===== src/rtl/eda_push_serializer.sv =====
// eda_push_serializer
//
// Consumer side of the neighbour-push interface. Captures the 8-bit
// neighbour mask from the window comparator. Drains it into the
// pixel-address FIFO one linear address per cycle, lowest mask bit first.
// Returns the set of already-captured positions so the comparator can mask
// them out.
//
// Optional feature macro: EDA_PUSH_BOUNDS_CHECK_EN
//   When defined, neighbours outside the image are dropped at capture and
//   reported on bound_err.
//   When undefined, the mask is trusted, bound_err is absent, and addresses
//   wrap modulo 2^ADDR_WIDTH.
//
// Ports:
//   clk, reset     - clock, synchronous active-high reset
//   new_pixel      - start of a new centre pixel (top priority)
//   center_row/col - centre pixel coordinates, latched when capture starts
//   push_positions - neighbour mask, window order 0,1,2,3,5,6,7,8
//   fifo_full      - FIFO back-pressure
//   fifo_push      - FIFO write strobe
//   fifo_data      - neighbour linear address row*N+col
//   iterated_idx   - positions captured for the current pixel
//   busy           - draining
//   done           - pulse after the last pending address is pushed
//   bound_err      - (macro only) pulse when out-of-image bits are dropped
//   overrun        - pulse when new_pixel discards pending work
module eda_push_serializer #(
  parameter int M          = 16,
  parameter int N          = 16,
  parameter int ADDR_WIDTH = $clog2(M*N),
  parameter int ROW_WIDTH  = $clog2(M),
  parameter int COL_WIDTH  = $clog2(N)
) (
  input  logic                  clk,
  input  logic                  reset,
  input  logic                  new_pixel,
  input  logic [ROW_WIDTH-1:0]  center_row,
  input  logic [COL_WIDTH-1:0]  center_col,
  input  logic [7:0]            push_positions,
  input  logic                  fifo_full,
  output logic                  fifo_push,
  output logic [ADDR_WIDTH-1:0] fifo_data,
  output logic [7:0]            iterated_idx,
  output logic                  busy,
  output logic                  done,
`ifdef EDA_PUSH_BOUNDS_CHECK_EN
  output logic                  bound_err,
`endif
  output logic                  overrun
);

  typedef enum logic {IDLE, DRAIN} state_e;

  state_e               state_q, state_d;
  logic [7:0]           pending_q, pending_d;
  logic [7:0]           iter_idx_q, iter_idx_d;
  logic [ROW_WIDTH-1:0] crow_q, crow_d;
  logic [COL_WIDTH-1:0] ccol_q, ccol_d;
  logic                 done_q, done_d;
  logic                 overrun_q, overrun_d;
`ifdef EDA_PUSH_BOUNDS_CHECK_EN
  logic                 bound_err_q, bound_err_d;
  logic [7:0]           oob;
`endif

  logic [7:0]            new_bits;
  logic [7:0]            keep_bits;
  logic [7:0]            pend_left;
  logic [2:0]            sel_idx;
  logic [7:0]            sel_oh;
  logic [ADDR_WIDTH-1:0] base_addr;

  // Linear offset of each mask bit from the centre pixel. The bits skip
  // window position 4, which is the centre itself.
  function automatic logic [ADDR_WIDTH-1:0] nbr_off(input logic [2:0] b);
    int off;
    case (b)
      3'd0:    off = -N - 1;
      3'd1:    off = -N;
      3'd2:    off = -N + 1;
      3'd3:    off = -1;
      3'd4:    off = 1;
      3'd5:    off = N - 1;
      3'd6:    off = N;
      default: off = N + 1;
    endcase
    return ADDR_WIDTH'(off);
  endfunction

  // Lowest set pending bit. Scanning from 7 down leaves the lowest bit as
  // the last assignment.
  always_comb begin
    sel_idx = 3'd0;
    for (int i = 7; i >= 0; i--) begin
      if (pending_q[i]) sel_idx = 3'(i);
    end
    sel_oh = 8'b1 << sel_idx;
  end

  assign base_addr = ADDR_WIDTH'(crow_q) * ADDR_WIDTH'(N) + ADDR_WIDTH'(ccol_q);

  // Outputs depend only on registers and fifo_full. fifo_data is zeroed
  // outside DRAIN so it does not show a stale neighbour address.
  assign fifo_push    = (state_q == DRAIN) && !fifo_full;
  assign fifo_data    = (state_q == DRAIN) ? base_addr + nbr_off(sel_idx) : '0;
  assign iterated_idx = iter_idx_q;
  assign busy         = (state_q == DRAIN);
  assign done         = done_q;
  assign overrun      = overrun_q;
`ifdef EDA_PUSH_BOUNDS_CHECK_EN
  assign bound_err    = bound_err_q;

  // Neighbours that fall outside the image, judged from the incoming centre.
  always_comb begin
    logic top, bot, lft, rgt;
    top    = (center_row == '0);
    bot    = (center_row == ROW_WIDTH'(M - 1));
    lft    = (center_col == '0);
    rgt    = (center_col == COL_WIDTH'(N - 1));
    oob    = {bot | rgt, bot, bot | lft, rgt, lft, top | rgt, top, top | lft};
  end
`endif

  always_comb begin
    // NOTE: every signal gets a default first, so no path through this block
    // leaves a value unassigned and no latch is inferred.
    state_d    = state_q;
    pending_d  = pending_q;
    iter_idx_d = iter_idx_q;
    crow_d     = crow_q;
    ccol_d     = ccol_q;
    done_d     = 1'b0;
    overrun_d  = 1'b0;
`ifdef EDA_PUSH_BOUNDS_CHECK_EN
    bound_err_d = 1'b0;
`endif

    new_bits  = push_positions & ~iter_idx_q;
`ifdef EDA_PUSH_BOUNDS_CHECK_EN
    keep_bits = new_bits & ~oob;
`else
    keep_bits = new_bits;
`endif
    pend_left = fifo_push ? (pending_q & ~sel_oh) : pending_q;

    if (new_pixel) begin
      // Abandons the current pixel. A push driven this cycle still happens.
      state_d    = IDLE;
      pending_d  = '0;
      iter_idx_d = '0;
      overrun_d  = |pending_q;
    end else begin
      // Captured bits merge after the pushed bit has been removed.
      pending_d  = pend_left | keep_bits;
      iter_idx_d = iter_idx_q | new_bits;
`ifdef EDA_PUSH_BOUNDS_CHECK_EN
      bound_err_d = |(new_bits & ~keep_bits);
`endif
      if (state_q == IDLE) begin
        if (|keep_bits) begin
          state_d = DRAIN;
          crow_d  = center_row;
          ccol_d  = center_col;
        end
      end else if (pending_d == '0) begin
        state_d = IDLE;
        done_d  = 1'b1;
      end
    end
  end

  // NOTE: sequential state uses non-blocking assignments only. All flops
  // then update together at the edge, whatever the order of the statements.
  always_ff @(posedge clk) begin
    if (reset) begin
      state_q    <= IDLE;
      pending_q  <= '0;
      iter_idx_q <= '0;
      crow_q     <= '0;
      ccol_q     <= '0;
      done_q     <= 1'b0;
      overrun_q  <= 1'b0;
`ifdef EDA_PUSH_BOUNDS_CHECK_EN
      bound_err_q <= 1'b0;
`endif
    end else begin
      state_q    <= state_d;
      pending_q  <= pending_d;
      iter_idx_q <= iter_idx_d;
      crow_q     <= crow_d;
      ccol_q     <= ccol_d;
      done_q     <= done_d;
      overrun_q  <= overrun_d;
`ifdef EDA_PUSH_BOUNDS_CHECK_EN
      bound_err_q <= bound_err_d;
`endif
    end
  end

endmodule

===== config.mk =====
export PLATFORM = ihp-sg13g2
export DESIGN_NAME = eda_push_serializer
export DESIGN_NICKNAME = d
export VERILOG_FILES = /design/src/rtl/eda_push_serializer.sv
export SDC_FILE = /design/constraint.sdc
export NUM_CORES = 1
export LEC_CHECK = 0
export ABC_AREA = 1
export BUFFER_PORTS_ARGS = -buffer_cell sg13g2_buf_2
export CAP_MARGIN = 20
export CORE_ASPECT_RATIO = 1.4
export CORE_UTILIZATION = 50
export CTS_CLUSTER_DIAMETER = 120
export DETAILED_ROUTE_END_ITERATION = 12
export HOLD_SLACK_MARGIN = 0.05
export PLACE_DENSITY = 0.78
export SYNTH_ARGS = -nofsm -noshare
export SYNTH_HDL_FRONTEND = slang
export SYNTH_SLANG_ARGS = --single-unit

===== constraint.sdc =====
create_clock -name clk -period 1.44 [get_ports clk]
set_input_delay 0.144 -clock clk [delete_from_list [all_inputs] [get_ports clk]]
set_output_delay 0.144 -clock clk [all_outputs]
set_load 0.03 [all_outputs]

===== ihp-sg13g2_excerpts/config.mk =====
# From ihp-sg13g2/config.mk (excerpt)
# A value set with ?= is a default, which the design's own settings replace.
export DONT_USE_CELLS += \
sg13g2_lgcp_1 \
sg13g2_sighold \
sg13g2_slgcp_1 \
sg13g2_dfrbp_2
export IO_PLACER_V ?= Metal2
export IO_PLACER_H ?= Metal3
export MIN_ROUTING_LAYER    ?= Metal2
export MAX_ROUTING_LAYER    ?= Metal5

===== ihp-sg13g2_excerpts/tech.lef =====
# From ihp-sg13g2/lef/sg13g2_tech.lef (excerpt)
LAYER Metal1
  TYPE ROUTING ;
  DIRECTION HORIZONTAL ;
  PITCH 0.42 ;
  WIDTH 0.16 ;
END Metal1
LAYER Metal2
  TYPE ROUTING ;
  DIRECTION VERTICAL ;
  PITCH 0.48 ;
  WIDTH 0.20 ;
END Metal2
LAYER Metal3
  TYPE ROUTING ;
  DIRECTION HORIZONTAL ;
  PITCH 0.42 ;
  WIDTH 0.20 ;
END Metal3
LAYER Metal4
  TYPE ROUTING ;
  DIRECTION VERTICAL ;
  PITCH 0.48 ;
  WIDTH 0.20 ;
END Metal4
LAYER Metal5
  TYPE ROUTING ;
  DIRECTION HORIZONTAL ;
  PITCH 0.42 ;
  WIDTH 0.20 ;
END Metal5
# From ihp-sg13g2/lef/sg13g2_stdcell.lef (excerpt)
SITE CoreSite
  CLASS CORE ;
  SIZE 0.48 BY 3.78 ;
END CoreSite

===== ihp-sg13g2_excerpts/setRC.tcl =====
# From ihp-sg13g2/setRC.tcl (excerpt)
# Resistance in kohm and capacitance in pF, per um of wire. Final timing uses extracted values instead.
set_layer_rc -layer Metal2 -resistance 2.53519E-03 -capacitance 1.69121E-04
set_layer_rc -layer Metal3 -resistance 1.54329E-03 -capacitance 1.82832E-04
set_layer_rc -layer Metal4 -resistance 6.31424E-04 -capacitance 1.66454E-04
set_layer_rc -layer Metal5 -resistance 6.84051E-04 -capacitance 8.57431E-05
set_wire_rc -signal -resistance 2.07259E-03 -capacitance 1.73072E-04
set_wire_rc -clock -resistance 2.48603E-03 -capacitance 1.44812E-04

===== ihp-sg13g2_excerpts/cells.lib =====
/* An excerpt, not the whole library; the values are those that the flow read. Cells: for some kinds
   of gate, the type with the most instances after synthesis of the first run. It also covers part
   of the worst setup path after synthesis of the first run. Some of that path's arcs have their
   delay table, with only the index points near the path's slews and loads. Where several tables fit
   an arc's edges, the slowest sets its delay; tables that set no delay on this path are left out.
   Everything else is left out. */
/* ihp-sg13g2/lib/sg13g2_stdcell_typ_1p20V_25C.lib */
library (sg13g2_stdcell_typ_1p20V_25C) {
  delay_model : table_lookup;
  capacitive_load_unit (1,pf);
  leakage_power_unit : "1pW";
  time_unit : "1ns";
  voltage_unit : "1V";
  input_threshold_pct_fall : 50;
  input_threshold_pct_rise : 50;
  nom_temperature : 25;
  nom_voltage : 1.2;
  output_threshold_pct_fall : 50;
  output_threshold_pct_rise : 50;
  slew_lower_threshold_pct_fall : 20;
  slew_lower_threshold_pct_rise : 20;
  slew_upper_threshold_pct_fall : 80;
  slew_upper_threshold_pct_rise : 80;
  operating_conditions (sg13g2_stdcell_typ_1p20V_25C) {
    process : 1;
    temperature : 25;
    voltage : 1.2;
  }
  lu_table_template (TIMING_DELAY_7x7ds1) {
    variable_1 : input_net_transition;
    variable_2 : total_output_net_capacitance;
  }
  cell (sg13g2_a21oi_1) {
    area : 9.072;
    cell_leakage_power : 114.477;
    pin (Y) {
      direction : "output";
      function : "!((A1*A2)+B1)";
    }
    pin (A1) {
      direction : "input";
      capacitance : 0.00301392;
      rise_capacitance : 0.00298592;
      fall_capacitance : 0.00304192;
    }
    pin (A2) {
      direction : "input";
      capacitance : 0.00304949;
      rise_capacitance : 0.00309582;
      fall_capacitance : 0.00300316;
    }
    pin (B1) {
      direction : "input";
      capacitance : 0.00287829;
      rise_capacitance : 0.0029488;
      fall_capacitance : 0.00280779;
    }
  }
  cell (sg13g2_a22oi_1) {
    area : 10.8486;
    pin (Y) {
      direction : "output";
      function : "!((A1*A2)+(B1*B2))";
      timing () {
        related_pin : "B2";
        timing_sense : negative_unate;
        timing_type : combinational;
        when : "(A1 * !A2)";
        cell_rise (TIMING_DELAY_7x7ds1) {
          index_1 ("0.0186, 0.0966");
          index_2 ("0.001, 0.0234");
          values ( \
            "0.0488768, 0.181292", \
            "0.0767183, 0.216653" \
          );
        }
      }
    }
    pin (A1) {
      direction : "input";
      capacitance : 0.00310361;
      rise_capacitance : 0.00308057;
      fall_capacitance : 0.00312665;
    }
    pin (A2) {
      direction : "input";
      capacitance : 0.00309569;
      rise_capacitance : 0.00314706;
      fall_capacitance : 0.00304433;
    }
    pin (B1) {
      direction : "input";
      capacitance : 0.00303787;
      rise_capacitance : 0.00317505;
      fall_capacitance : 0.0029007;
    }
    pin (B2) {
      direction : "input";
      capacitance : 0.00301539;
      rise_capacitance : 0.00307879;
      fall_capacitance : 0.002952;
    }
  }
  cell (sg13g2_dfrbpq_1) {
    area : 48.9888;
    pin (Q) {
      direction : "output";
      function : "IQ";
      timing () {
        related_pin : "CLK";
        timing_sense : non_unate;
        timing_type : rising_edge;
        cell_rise (TIMING_DELAY_7x7ds1) {
          index_1 ("0.0186, 0.0966");
          index_2 ("0.0234, 0.039, 0.0648");
          values ( \
            "0.221556, 0.264872, 0.336742", \
            "0.259702, 0.303134, 0.374646" \
          );
        }
      }
    }
    pin (CLK) {
      direction : "input";
      capacitance : 0.00276968;
      rise_capacitance : 0.00296935;
      fall_capacitance : 0.00253673;
    }
    pin (D) {
      direction : "input";
      capacitance : 0.00141962;
      rise_capacitance : 0.00140953;
      fall_capacitance : 0.00142972;
    }
    pin (RESET_B) {
      direction : "input";
      capacitance : 0.00508666;
      rise_capacitance : 0.00509659;
      fall_capacitance : 0.00507838;
    }
    ff (IQ,IQN) {
      clear : "RESET_B'";
      clocked_on : "CLK";
      next_state : "D";
    }
  }
  cell (sg13g2_inv_1) {
    area : 5.4432;
    cell_leakage_power : 63.0032;
    pin (Y) {
      direction : "output";
      function : "!(A)";
    }
    pin (A) {
      direction : "input";
      capacitance : 0.00286745;
      rise_capacitance : 0.0029192;
      fall_capacitance : 0.00281571;
    }
  }
  cell (sg13g2_nand2_1) {
    area : 7.2576;
    cell_leakage_power : 81.2456;
    pin (Y) {
      direction : "output";
      function : "!(A*B)";
    }
    pin (A) {
      direction : "input";
      capacitance : 0.00288593;
      rise_capacitance : 0.00292764;
      fall_capacitance : 0.00284422;
    }
    pin (B) {
      direction : "input";
      capacitance : 0.00297812;
      rise_capacitance : 0.00309603;
      fall_capacitance : 0.0028602;
    }
  }
  cell (sg13g2_nand3_1) {
    area : 9.072;
    pin (Y) {
      direction : "output";
      function : "!(A*B*C)";
      timing () {
        related_pin : "A";
        timing_sense : negative_unate;
        timing_type : combinational;
        cell_rise (TIMING_DELAY_7x7ds1) {
          index_1 ("0.0966, 0.174, 0.3294");
          index_2 ("0.001, 0.0234");
          values ( \
            "0.0492942, 0.132368", \
            "0.0610425, 0.166523", \
            "0.0764684, 0.219743" \
          );
        }
      }
    }
    pin (A) {
      direction : "input";
      capacitance : 0.00287977;
      rise_capacitance : 0.00291574;
      fall_capacitance : 0.0028438;
    }
    pin (B) {
      direction : "input";
      capacitance : 0.00300949;
      rise_capacitance : 0.00311491;
      fall_capacitance : 0.00290407;
    }
    pin (C) {
      direction : "input";
      capacitance : 0.00297917;
      rise_capacitance : 0.00310025;
      fall_capacitance : 0.00285809;
    }
  }
  cell (sg13g2_nor2_1) {
    area : 7.2576;
    pin (Y) {
      direction : "output";
      function : "!(A+B)";
      timing () {
        related_pin : "B";
        timing_sense : negative_unate;
        timing_type : combinational;
        cell_rise (TIMING_DELAY_7x7ds1) {
          index_1 ("0.0186, 0.0966");
          index_2 ("0.0234, 0.039");
          values ( \
            "0.167884, 0.257977", \
            "0.203188, 0.293381" \
          );
        }
      }
    }
    pin (A) {
      direction : "input";
      capacitance : 0.00304068;
      rise_capacitance : 0.00301218;
      fall_capacitance : 0.00306918;
    }
    pin (B) {
      direction : "input";
      capacitance : 0.00291906;
      rise_capacitance : 0.00299277;
      fall_capacitance : 0.00284534;
    }
  }
}

Word level (Yosys, flattened, before mapping):

Cells that the tools add are included.

* bits in registers: 27
* bits of input ports: 20
* logic and storage cells: 49

* add/subtract/negate cells: 2
* equal/unequal tests: 6
* shifts and indexed selects: 1
* mux-type cells: 15
* bitwise gates (word level): 8
* reduce and logical (&&, ||, !) cells: 10

Operators with widths (number)
* case mux 8 bit (7 select lines): 1
* two-way mux 3 bit: 8
* bitwise AND 8 bit: 2
* two-way mux 8 bit: 2
* inverter 8 bit: 2
* OR 8 bit: 2
* OR reduction 8 bit: 2
* equality test 3 bit, second input constant: 3
* adder 8 x 4 -> 8 bit: 1
* adder 8 bit: 1
* logical NOT 8 bit: 1
* left shift 1 x 3 -> 8 bit, first input constant: 1
* equality test 3 x 2 -> 1 bit, second input constant: 2
* two-way mux 1 bit: 4
* OR reduction 2 bit: 2
* equality test 3 x 1 -> 1 bit, second input constant: 1
* logical NOT 3 bit: 1
* AND reduction 3 bit: 1
* OR reduction 3 bit: 1
* inverter 1 bit: 2
* logical AND 1 bit: 1
* logical NOT 1 bit: 1

Depth between registers and ports, before layout:

Gate-level depths: netlist of the first run.

* word-level depth: 16
* gate-level depth with buffers: 21
* gate-level depth less buffers: 21

Worst setup path after synthesis of the first run:

OpenSTA, ideal clock, no wires.

* path kind: register to register
* start point: register state_q, in the netlist busy
* end point: register state_q, in the netlist busy
* library setup time: 123 ps
* data arrival time: 1509 ps
* data required time: 1317 ps
* setup slack: -192 ps
* stages on the path, launching flop included: 13
* path buffers: 1
* clock period less this slack: 1632 ps
* cells stage by stage: dfrbpq_1 -> buf_2 -> inv_1 -> nor2_1 -> inv_1 -> nor2_1 -> nand3_1 -> a22oi_1 -> nand4_1 -> nor2b_1 -> nand4_1 -> nand3_1 -> o21ai_1

* longest elaborated chain between the ends: 6

RTL lines
* from (decl): RTL line 55 `state_e state_q, state_d;`
* from (signal assigned): RTL line 188 `state_q <= state_d;`
* logical AND 1 bit: RTL line 105 `assign fifo_push = (state_q == DRAIN) && !fifo_full;`
* via fifo_push: RTL line 42 `output logic fifo_push,`
* two-way mux 8 bit: RTL line 145 `pend_left = fifo_push ? (pending_q & ~sel_oh) : pending_q;`
* OR 8 bit: RTL line 155 `pending_d = pend_left | keep_bits;`
* logical NOT 8 bit: RTL line 166 `end else if (pending_d == '0) begin`
* two-way mux 1 bit: RTL line 166
* two-way mux 1 bit: RTL line 160 `if (state_q == IDLE) begin`

The timed path passes the listed nets, and every way through them passes these cells.
A chain may end at the register's enable or synchronous reset.

Final worst setup path of the first run:

* start point: register pending_q[6]
* end point: output fifo_data[7]

* longest elaborated chain between the ends: 11

RTL lines
* from (decl): RTL line 56 `logic [7:0] pending_q, pending_d;`
* from (signal assigned): RTL line 189 `pending_q <= pending_d;`
* two-way mux 3 bit * (7 in series): RTL line 96 `if (pending_q[i]) sel_idx = 3'(i);`
* equality test 3 bit, or another cell as far along: RTL line 78 `case (b)`
* case mux 8 bit (7 select lines) *: RTL line 78
* adder 8 bit *: RTL line 106 `assign fifo_data = (state_q == DRAIN) ? base_addr + nbr_off(sel_idx) : '0;`
* two-way mux 8 bit *: RTL line 106
* to (decl): RTL line 43 `output logic [ADDR_WIDTH-1:0] fifo_data,`

Mark *: on every way between the ends. The rest lies on a longest branch, timed or not.

Cells and area after synthesis of the first run, for the excerpt's cell types:

Cells by type
* inv_1: number 41, area of all instances 223.2 sq um
* a21oi_1: number 29, area of all instances 263.1 sq um
* nand2_1: number 28, area of all instances 203.2 sq um
* dfrbpq_1: number 27, area of all instances 1322.7 sq um
* nor2_1: number 25, area of all instances 181.4 sq um
* nand3_1: number 11, area of all instances 99.8 sq um
* a22oi_1: number 7, area of all instances 75.9 sq um
* types not in the excerpt (17): number 62, area of all instances 626.0 sq um
* total: number 230, area of all instances 2995.3 sq um

Cell delays on the worst setup path before layout of the first run:

OpenSTA, ideal clock, no wires.

* path kind: register to register
* launch clock arrival: 0.0000 ns

Arc by arc
* dfrbpq_1: arc CLK->Q, edges rise->rise, input transition 0.0000 ns, load capacitance 0.0327 pF, arc delay 0.2382 ns
* buf_2: arc A->X, edges rise->rise, input transition 0.1402 ns, load capacitance 0.0283 pF, arc delay 0.1501 ns
* inv_1: arc A->Y, edges rise->fall, input transition 0.0711 ns, load capacitance 0.0118 pF, arc delay 0.0670 ns
* nor2_1: arc B->Y, edges fall->rise, input transition 0.0514 ns, load capacitance 0.0329 pF, arc delay 0.2377 ns
* inv_1: arc A->Y, edges rise->fall, input transition 0.2841 ns, load capacitance 0.0092 pF, arc delay 0.1068 ns
* nor2_1: arc A->Y, edges fall->rise, input transition 0.0796 ns, load capacitance 0.0124 pF, arc delay 0.1301 ns
* nand3_1: arc B->Y, edges rise->fall, input transition 0.1305 ns, load capacitance 0.0030 pF, arc delay 0.0999 ns
* a22oi_1: arc B2->Y, edges fall->rise, input transition 0.0637 ns, load capacitance 0.0061 pF, arc delay 0.0961 ns
* nand4_1: arc B->Y, edges rise->fall, input transition 0.0937 ns, load capacitance 0.0028 pF, arc delay 0.1113 ns
* nor2b_1: arc A->Y, edges fall->rise, input transition 0.0804 ns, load capacitance 0.0029 pF, arc delay 0.0656 ns
* nand4_1: arc A->Y, edges rise->fall, input transition 0.0551 ns, load capacitance 0.0057 pF, arc delay 0.1074 ns
* nand3_1: arc A->Y, edges fall->rise, input transition 0.1058 ns, load capacitance 0.0033 pF, arc delay 0.0595 ns
* o21ai_1: arc B1->Y, edges rise->fall, input transition 0.0451 ns, load capacitance 0.0014 pF, arc delay 0.0395 ns

* data arrival time: 1.5092 ns
* data required time: 1.3168 ns
* setup slack: -0.1924 ns

==> results of run 1 <==
[power groups by stage]
| stage | combinational, µW | clock, µW | sequential (µW) |
|---|---|---|---|
| floorplan | 286 | 0 | 1100 |
| global placement | 459 | 0 | 1090 |
| detailed placement | 468 | 0 | 1090 |
| CTS | 528 | 305 | 1080 |
| global route | 623 | 340 | 1080 |
| finish | 561 | 295 | 1080 |
[worst min-delay path by stage]
stage               slack (ns)              end            start  cells past startpoint
global route              0.08          overrun            reset                      2
global placement          0.29  iterated_idx[2]  iterated_idx[2]                      2
floorplan                 0.20          overrun            reset                      1
CTS                       0.09          overrun            reset                      2
detailed placement        0.29        crow_q[3]        crow_q[3]                      2
finish                     0.1          overrun            reset                      2
[repair_timing]
| action | 4_1_cts | 5_1_grt |
|---|---|---|
| pin swaps | 17 | 15 |
| hold buffers | 0 | 0 |
| endpoints found under the setup margin | 10 | 12 |
| setup buffers | 28 | 10 |
| gates resized for setup | 17 | 18 |
| endpoints found under the hold margin | 0 | 0 |
[stage by stage]
step / total power [µW] / utilization, %
detailed placement: 1560 / 70.1
floorplan: 1390 / -
global route: 2050 / 77.3
CTS: 1910 / 76.2
finish: 1940 / 77.3
global placement: 1550 / 70.1
[cell type report]
class,instances,area (µm²),area share (%)
multi-input combinational,153,1430,32.9
clock buffer,6,79.8,1.83
tie,27,196,4.50
timing repair buffer,121,1040,23.8
inverter,45,263,6.04
clock inverter,1,5.44,0.125
sequential,27,1340,30.7
[cell usage in the layout, fill, tap and decap left out, drive strengths merged]
cell    instances
buf           127
inv            46
nand2          37
nor2           31
a21oi          30
tiehi          27
dfrbpq         27
o21ai          16
nand3          11
a22oi           7
nor2b           6
nand4           5
nand2b          4
nor3            3
xnor2           2
nand3b          1
[sequential cells by signal, summed over array words and instances, names as in the netlist]
| register | count |
|---|---|
| busy | 1 |
| ccol_q | 4 |
| crow_q | 4 |
| done | 1 |
| iterated_idx | 8 |
| overrun | 1 |
| pending_q | 8 |
[worst max-delay path: cells and delay by family, from the launching register on]
kind	cells	cell delay (ns)
AO/OA/AOI/OAI	1	0.06
buffers and inverters	3	0.17
flip-flops	1	0.20
AND/OR/NAND/NOR	18	1.15
[logic make-up (layout without fill, tap and decap cells)]
kind of cell,Yosys count,after routing,share of synthesized area [%]
other,1,27,0.242
buffers and inverters,49,173,9.57
flip-flops,27,27,44.2
AND/OR/NAND/NOR,98,98,28.4
AO/OA/AOI/OAI,53,53,16.6
XOR/XNOR,2,2,0.969
[layer usage]
metal	GRT usage (%)	wire length [µm]
Metal4	0	565
Metal3	8.90	2170
Metal5	0	14
Metal2	26.1	4330
==> reports/metrics.yaml, run 1 <==
synthesis:
  netlist-cell-type-count: 24
  synthTopCellsByCount: "41 x inv_1, 29 x a21oi_1, 28 x nand2_1"
  netlist_area_um2: 3000
  yosysSeqAreaShare_pct: 44.2
  synth_cells: 230
  synth_top_area_share_pct: 44.2
  yosysTopAreaCell: "dfrbpq_1"
  synth.area.top_cells: "dfrbpq_1 44%, a21oi_1 8.8%, inv_1 7.5%"
  avgSynthCellArea_um2: 13.0
  ys_warn_count: 1
  ys.flop_type: "dfrbpq_1"
  yosysMostFrequentCell: "inv_1"
  ys_ff_latch: 27
critical_path:
  critical_path_required_ns: 1.30
  cpMostUsedCell: "nand2_2"
  critPathMaxStageDelay_ns: 0.20
  r2r_cells: 14
  arrival_ns: 1.78
  crit_path_end_kind: "primary output"
  timing.critical_path.slowest_stage_cell: "dfrbpq_2"
  crit_path_end: "fifo_data[7]"
  crit_type: "flop to primary output"
  crit_fanout: 5
  rrSetupSlack_ns: -0.15
  critPathLaunchType: "flop"
  cp-startpoint: "pending_q[6]"
  r2r-end: "busy"
  r2r_start: "pending_q[5]"
  worstPathCellList: "inv_2 -> nand2_2 -> nand2_2 -> nand2_2 -> nand2_2 -> nand2_2 -> nand2_2 -> nand3_1 -> nand2b_1 -> nand2_2 -> nor2_2 -> inv_2 -> o21ai_1 -> nand2_2 -> nand2_2 -> nand2_2 -> nand2_2 -> nand3_1 -> nand3_1 -> nand2_1 -> nor2b_2 -> buf_8"
power_and_ir_drop:
  p_seq_share_pct: 55.8
  p_switching_uw: 486
  sw_frac_of_total_pct: 25.1
  power.share.clock_pct: 15.2
  leakage_uw: 0.103
  power_frac_comb_pct: 29.0
  vdd_drop_max_mv: 3.77
  intPower_uw: 1450
  power_density_nw_per_um2: 445
timing:
  hold_viol: 0
  setup_tns_ns: -3.21
  setup_ws_ns: -0.482
  fin_crit_sh_pct: 133
  drv_slew: 0
  drv_fanout: 0
  setup_viol: 10
  max_freq_mhz: 520
  rsz0062_at_grt: "yes"
  worst_slew_pin_slew_ns: 0.187
  fin_skew_ns: 0.00553
  max_slew_margin_pct: 92.5
  min_period_ns: 1.92
  worst_hold_slack_ns: 0.0982
global_route:
  grt_remaining_overflow: 0
  grt_max_degree: 9
  antenna_found_initial: 0
  grt_pass1_wl_mm: 11.4
  grt_usage_pct: 8.30
  grt_pass1_vias: 1860
layout:
  drive_gt1_share_pct: 25.8
  final_cells: 380
  diodes: 0
  areaGrowthSynthToFinish_pct: 45.3
  design_area_um2: 4350
  final_net_count: 400
  nFillCells: 276
floorplanning:
  coreArea_um2: 5630
  die_y_um: 127
  tap_cells: 0
  rows: 23
  die-area_um2: 12700
  pin_count: 40
  die_w_um: 100
  start_util_pct: 53.2
clocking:
  clock-sinks: 27
  cts.path.max_buffers: 2
  clk_pin_slew_ns: 0.05
  cts_root_buf: "buf_4"
  cts_buffers: 5
  insertion_delay_ns: 0.20
  cts_tree: "built"
  htreeDepth: 2
route:
  vias: 1968
  drc: 0
  wire_per_inst_um: 18.6
  wl_mm: 7.08
  drtAntennaViolNets: 0
  routed_via_density: 5.18
  dr.pass1.iters: 4
  drtIter0Drc: 149
placement:
  placed_area_um2: 3950
  dp_hpwl_mm: 5.15
  routabilityCongestion: 0.494
  port_buffers: 39
  place_inst: 350
  place_ws_ns: -0.235
outcome:
  status: "complete, but fails checks"
  failed_checks: "negative setup slack"
run:
  drv_cap: 0
worst_hold_path:
  hold_class: "input pin to flop"
No activity file was read; power rests on OpenSTA's default activity.
==> run 2, diff against run 1 <==
- CAP_MARGIN: 20 -> default
- CORE_ASPECT_RATIO: 1.4 -> default
- CTS_CLUSTER_DIAMETER: 120 -> 200
==> run 2 against run 1 <==
Compared with the run above:
- the flow still finishes with violations (negative setup slack)
- sequential share of layout area fell by 0.24 points
- count of clock-buffer cells in the layout did not move
- setup slack worse by 0.0064 ns
- sequential power about the same
- cell area is 0.38% higher
- clock power increased by 1%
- maximum frequency decreased by 0.33%
- routed wire length decreased by 2.0%
- global-route usage fell by 0.39 points
- non-clock buffer count rose by 3
- critical endpoint unchanged
- largest cell class unchanged
- largest power group unchanged
==> reports/metrics.yaml, run 2 (synthesis results as in run 1) <==
outcome:
  status: "complete, but fails checks"
  failed_checks: "negative setup slack"
layout:
  final_net_count: 403  # +0.75%
  design_area_um2: 4370  # +0.38%
  finish.utilization_pct: 75.3  # -2.0 points
  final_cell_mix: "84 x buf_1, 41 x inv_1, 36 x buf_2"
  nFillCells: 295  # +6.9%
  final_common_cell: "buf_1"
  diodes: 0  # unchanged
  drive_gt1_share_pct: 24.3  # -1.5 points
  areaGrowthSynthToFinish_pct: 45.9
floorplanning:
  pin_count: 40  # unchanged
  die_y_um: 112  # -11%
  start_util_pct: 51.6  # -1.6 points
  die-area_um2: 12600  # -0.61%
  rows: 20  # -13%
  tap_cells: 0  # unchanged
  coreArea_um2: 5810  # +3.1%
  die_w_um: 112  # +12%
power_and_ir_drop:
  p_switching_uw: 495  # +1.8%
  power_density_nw_per_um2: 445  # -0.15%
  p_seq_share_pct: 55.5  # -0.3 points
  intPower_uw: 1450  # -0.31%
  vdd_drop_max_mv: 5.52  # +46%
  sw_frac_of_total_pct: 25.5  # +0.40 points
  power.share.clock_pct: 15.4  # +0.2 points
  power_frac_comb_pct: 29.1  # about the same
  leakage_uw: 0.113  # +9.1%
critical_path:
  cp_top_family: "simple AND/OR/NAND/NOR gates"
  r2r_start: "pending_q[5]"
  path_buf_inv: 3  # unchanged
  r2r_cells: 14  # unchanged
  critical_path_required_ns: 1.30  # about the same
  worstPathCellList: "inv_2 -> nand2_1 -> nand2_2 -> nand2_2 -> a21oi_2 -> nor2_2 -> nor2_2 -> nand2b_1 -> nand2_2 -> nor2_2 -> inv_1 -> o21ai_1 -> nand2_2 -> nand2_2 -> nand2_2 -> nand2_2 -> nand3_1 -> nand3_1 -> nand2_1 -> nor2b_2 -> buf_8"
  arrival_ns: 1.78  # about the same
  crit_path_end_kind: "primary output"
  crit_type: "flop to primary output"
  cpMostUsedCell: "nand2_2"
  rrSetupSlack_ns: -0.25  # -0.10 ns
  r2r-end: "busy"
  critPathLaunchType: "flop"
  crit_fanout: 5  # unchanged
  timing.critical_path.slowest_stage_cell: "dfrbpq_2"
  critPathMaxStageDelay_ns: 0.20  # about the same
clocking:
  cts_tree: "built"
  cts_buffers: 5  # unchanged
  cts.path.max_buffers: 2  # unchanged
  cts_root_buf: "buf_4"
  htreeDepth: 2  # unchanged
  clock-sinks: 27  # unchanged
  insertion_delay_ns: 0.20  # about the same
  clk_pin_slew_ns: 0.05  # about the same
placement:
  placed_area_um2: 3990  # +1.0%
  port_buffers: 39  # unchanged
  dp_hpwl_mm: 5.03  # -2.2%
  routabilityCongestion: 0.473  # -4.3%
timing:
  hold_viol: 0  # unchanged
  fin_skew_ns: 0.00769  # +0.00216 ns
  max_slew_margin_pct: 92.7  # +0.15 points
  rsz0062_at_grt: "yes"
  worst_hold_slack_ns: 0.108  # +0.00982 ns
  drv_slew: 0  # unchanged
  worst_slew_pin_slew_ns: 0.183  # -0.00367 ns
  max_freq_mhz: 519  # -0.33%
  setup_ws_ns: -0.488  # -0.00643 ns
  drv_fanout: 0  # unchanged
  setup_tns_ns: -3.56  # -0.358 ns
  fin_crit_sh_pct: 134  # +0.45 points
  setup_viol: 11  # +1
  min_period_ns: 1.93  # +0.00643 ns
route:
  drtAntennaViolNets: 0  # unchanged
  routed_via_density: 5.08  # -2.0%
  wl_mm: 6.94  # -2.0%
  drc: 0  # unchanged
  wire_per_inst_um: 18.1  # -2.8%
  dr.pass1.iters: 4  # unchanged
  drtIter0Drc: 130  # -13%
  vias: 1944  # -1.2%
worst_hold_path:
  hold_path_end: "overrun"
  whs_path_depth: 2  # unchanged
  holdCritStartpoint: "reset"
  hold_class: "input pin to flop"
global_route:
  use_metal3_pct: 10.9  # +2.0 points
  antenna_found_initial: 0  # unchanged
  grt_pass1_wl_mm: 11.2  # -2.0%
  grtUsagemetal2_pct: 22.0  # -4.2 points
  grt.busiest_layer: "Metal2"
  grt_pass1_vias: 1894  # +1.8%
  grt_remaining_overflow: 0  # unchanged
  grt_max_degree: 9  # unchanged
  use_metal4_pct: 0.231  # +0.23 points
  grt_usage_pct: 7.90  # -0.39 points
run:
  drv_cap: 0  # unchanged
run 2: cell count changes in the layout (fill, tap and decap cells not counted), moves of 2 or more:
cell and delta:
buf_2 -3, a21oi_2 +2, buf_1 +7, a21oi_1 -2
dfrbpq_1 +3, dfrbpq_2 -3
run 2: timing repair:
item	4_1_cts	5_1_grt
gates cloned	0	0
setup buffers	26	5
hold buffers	0	0
setup endpoints to repair	10	12
pin swaps	10	7
resized for setup	18	9
run 2: routing by layer:
layer	up-vias	wire length (µm)
Metal2	844	3950
Metal1	1038	-
Metal4	0	391
Metal5	-	0
Metal3	62	2600
run 2: how the worst max path moves through the flow:
stage	start	endpoint	slack (ns)	depth (start not counted)
after global placement	pending_q[7]	fifo_data[6]	-0.18	19
after detailed placement	pending_q[7]	fifo_data[7]	-0.23	20
after floorplan	pending_q[5]	fifo_data[7]	-0.09	18
after CTS	pending_q[6]	fifo_data[7]	-0.43	19
final	pending_q[6]	fifo_data[7]	-0.49	21
after global routing	pending_q[5]	fifo_data[6]	-0.64	16
run 2: final cells by class:
class	instances	area (µm²)	area share, %
Multi-Input combinational cell	153	1450	33.2
Sequential cell	27	1330	30.5
Timing Repair Buffer	124	1050	24.0
Inverter	45	258	5.90
Tie cell	27	196	4.49
Clock buffer	6	79.8	1.83
Clock inverter	1	5.44	0.125
run 2: stage by stage:
step,setup WS (ns),std cells,power (µW)
after CTS,-0.426,383,1920
final,-0.488,383,1940
after global placement,-0.180,355,1550
after floorplan,-0.0903,256,1390
after global routing,-0.638,383,2040
after detailed placement,-0.231,355,1560
run 2: power by group through the flow:
stage / clock network [µW] / registers [µW] / logic (µW)
floorplan: 0 / 1100 / 286
global placement: 0 / 1090 / 462
detailed placement: 0 / 1090 / 473
CTS: 314 / 1080 / 530
global route: 339 / 1080 / 621
finish: 299 / 1080 / 565
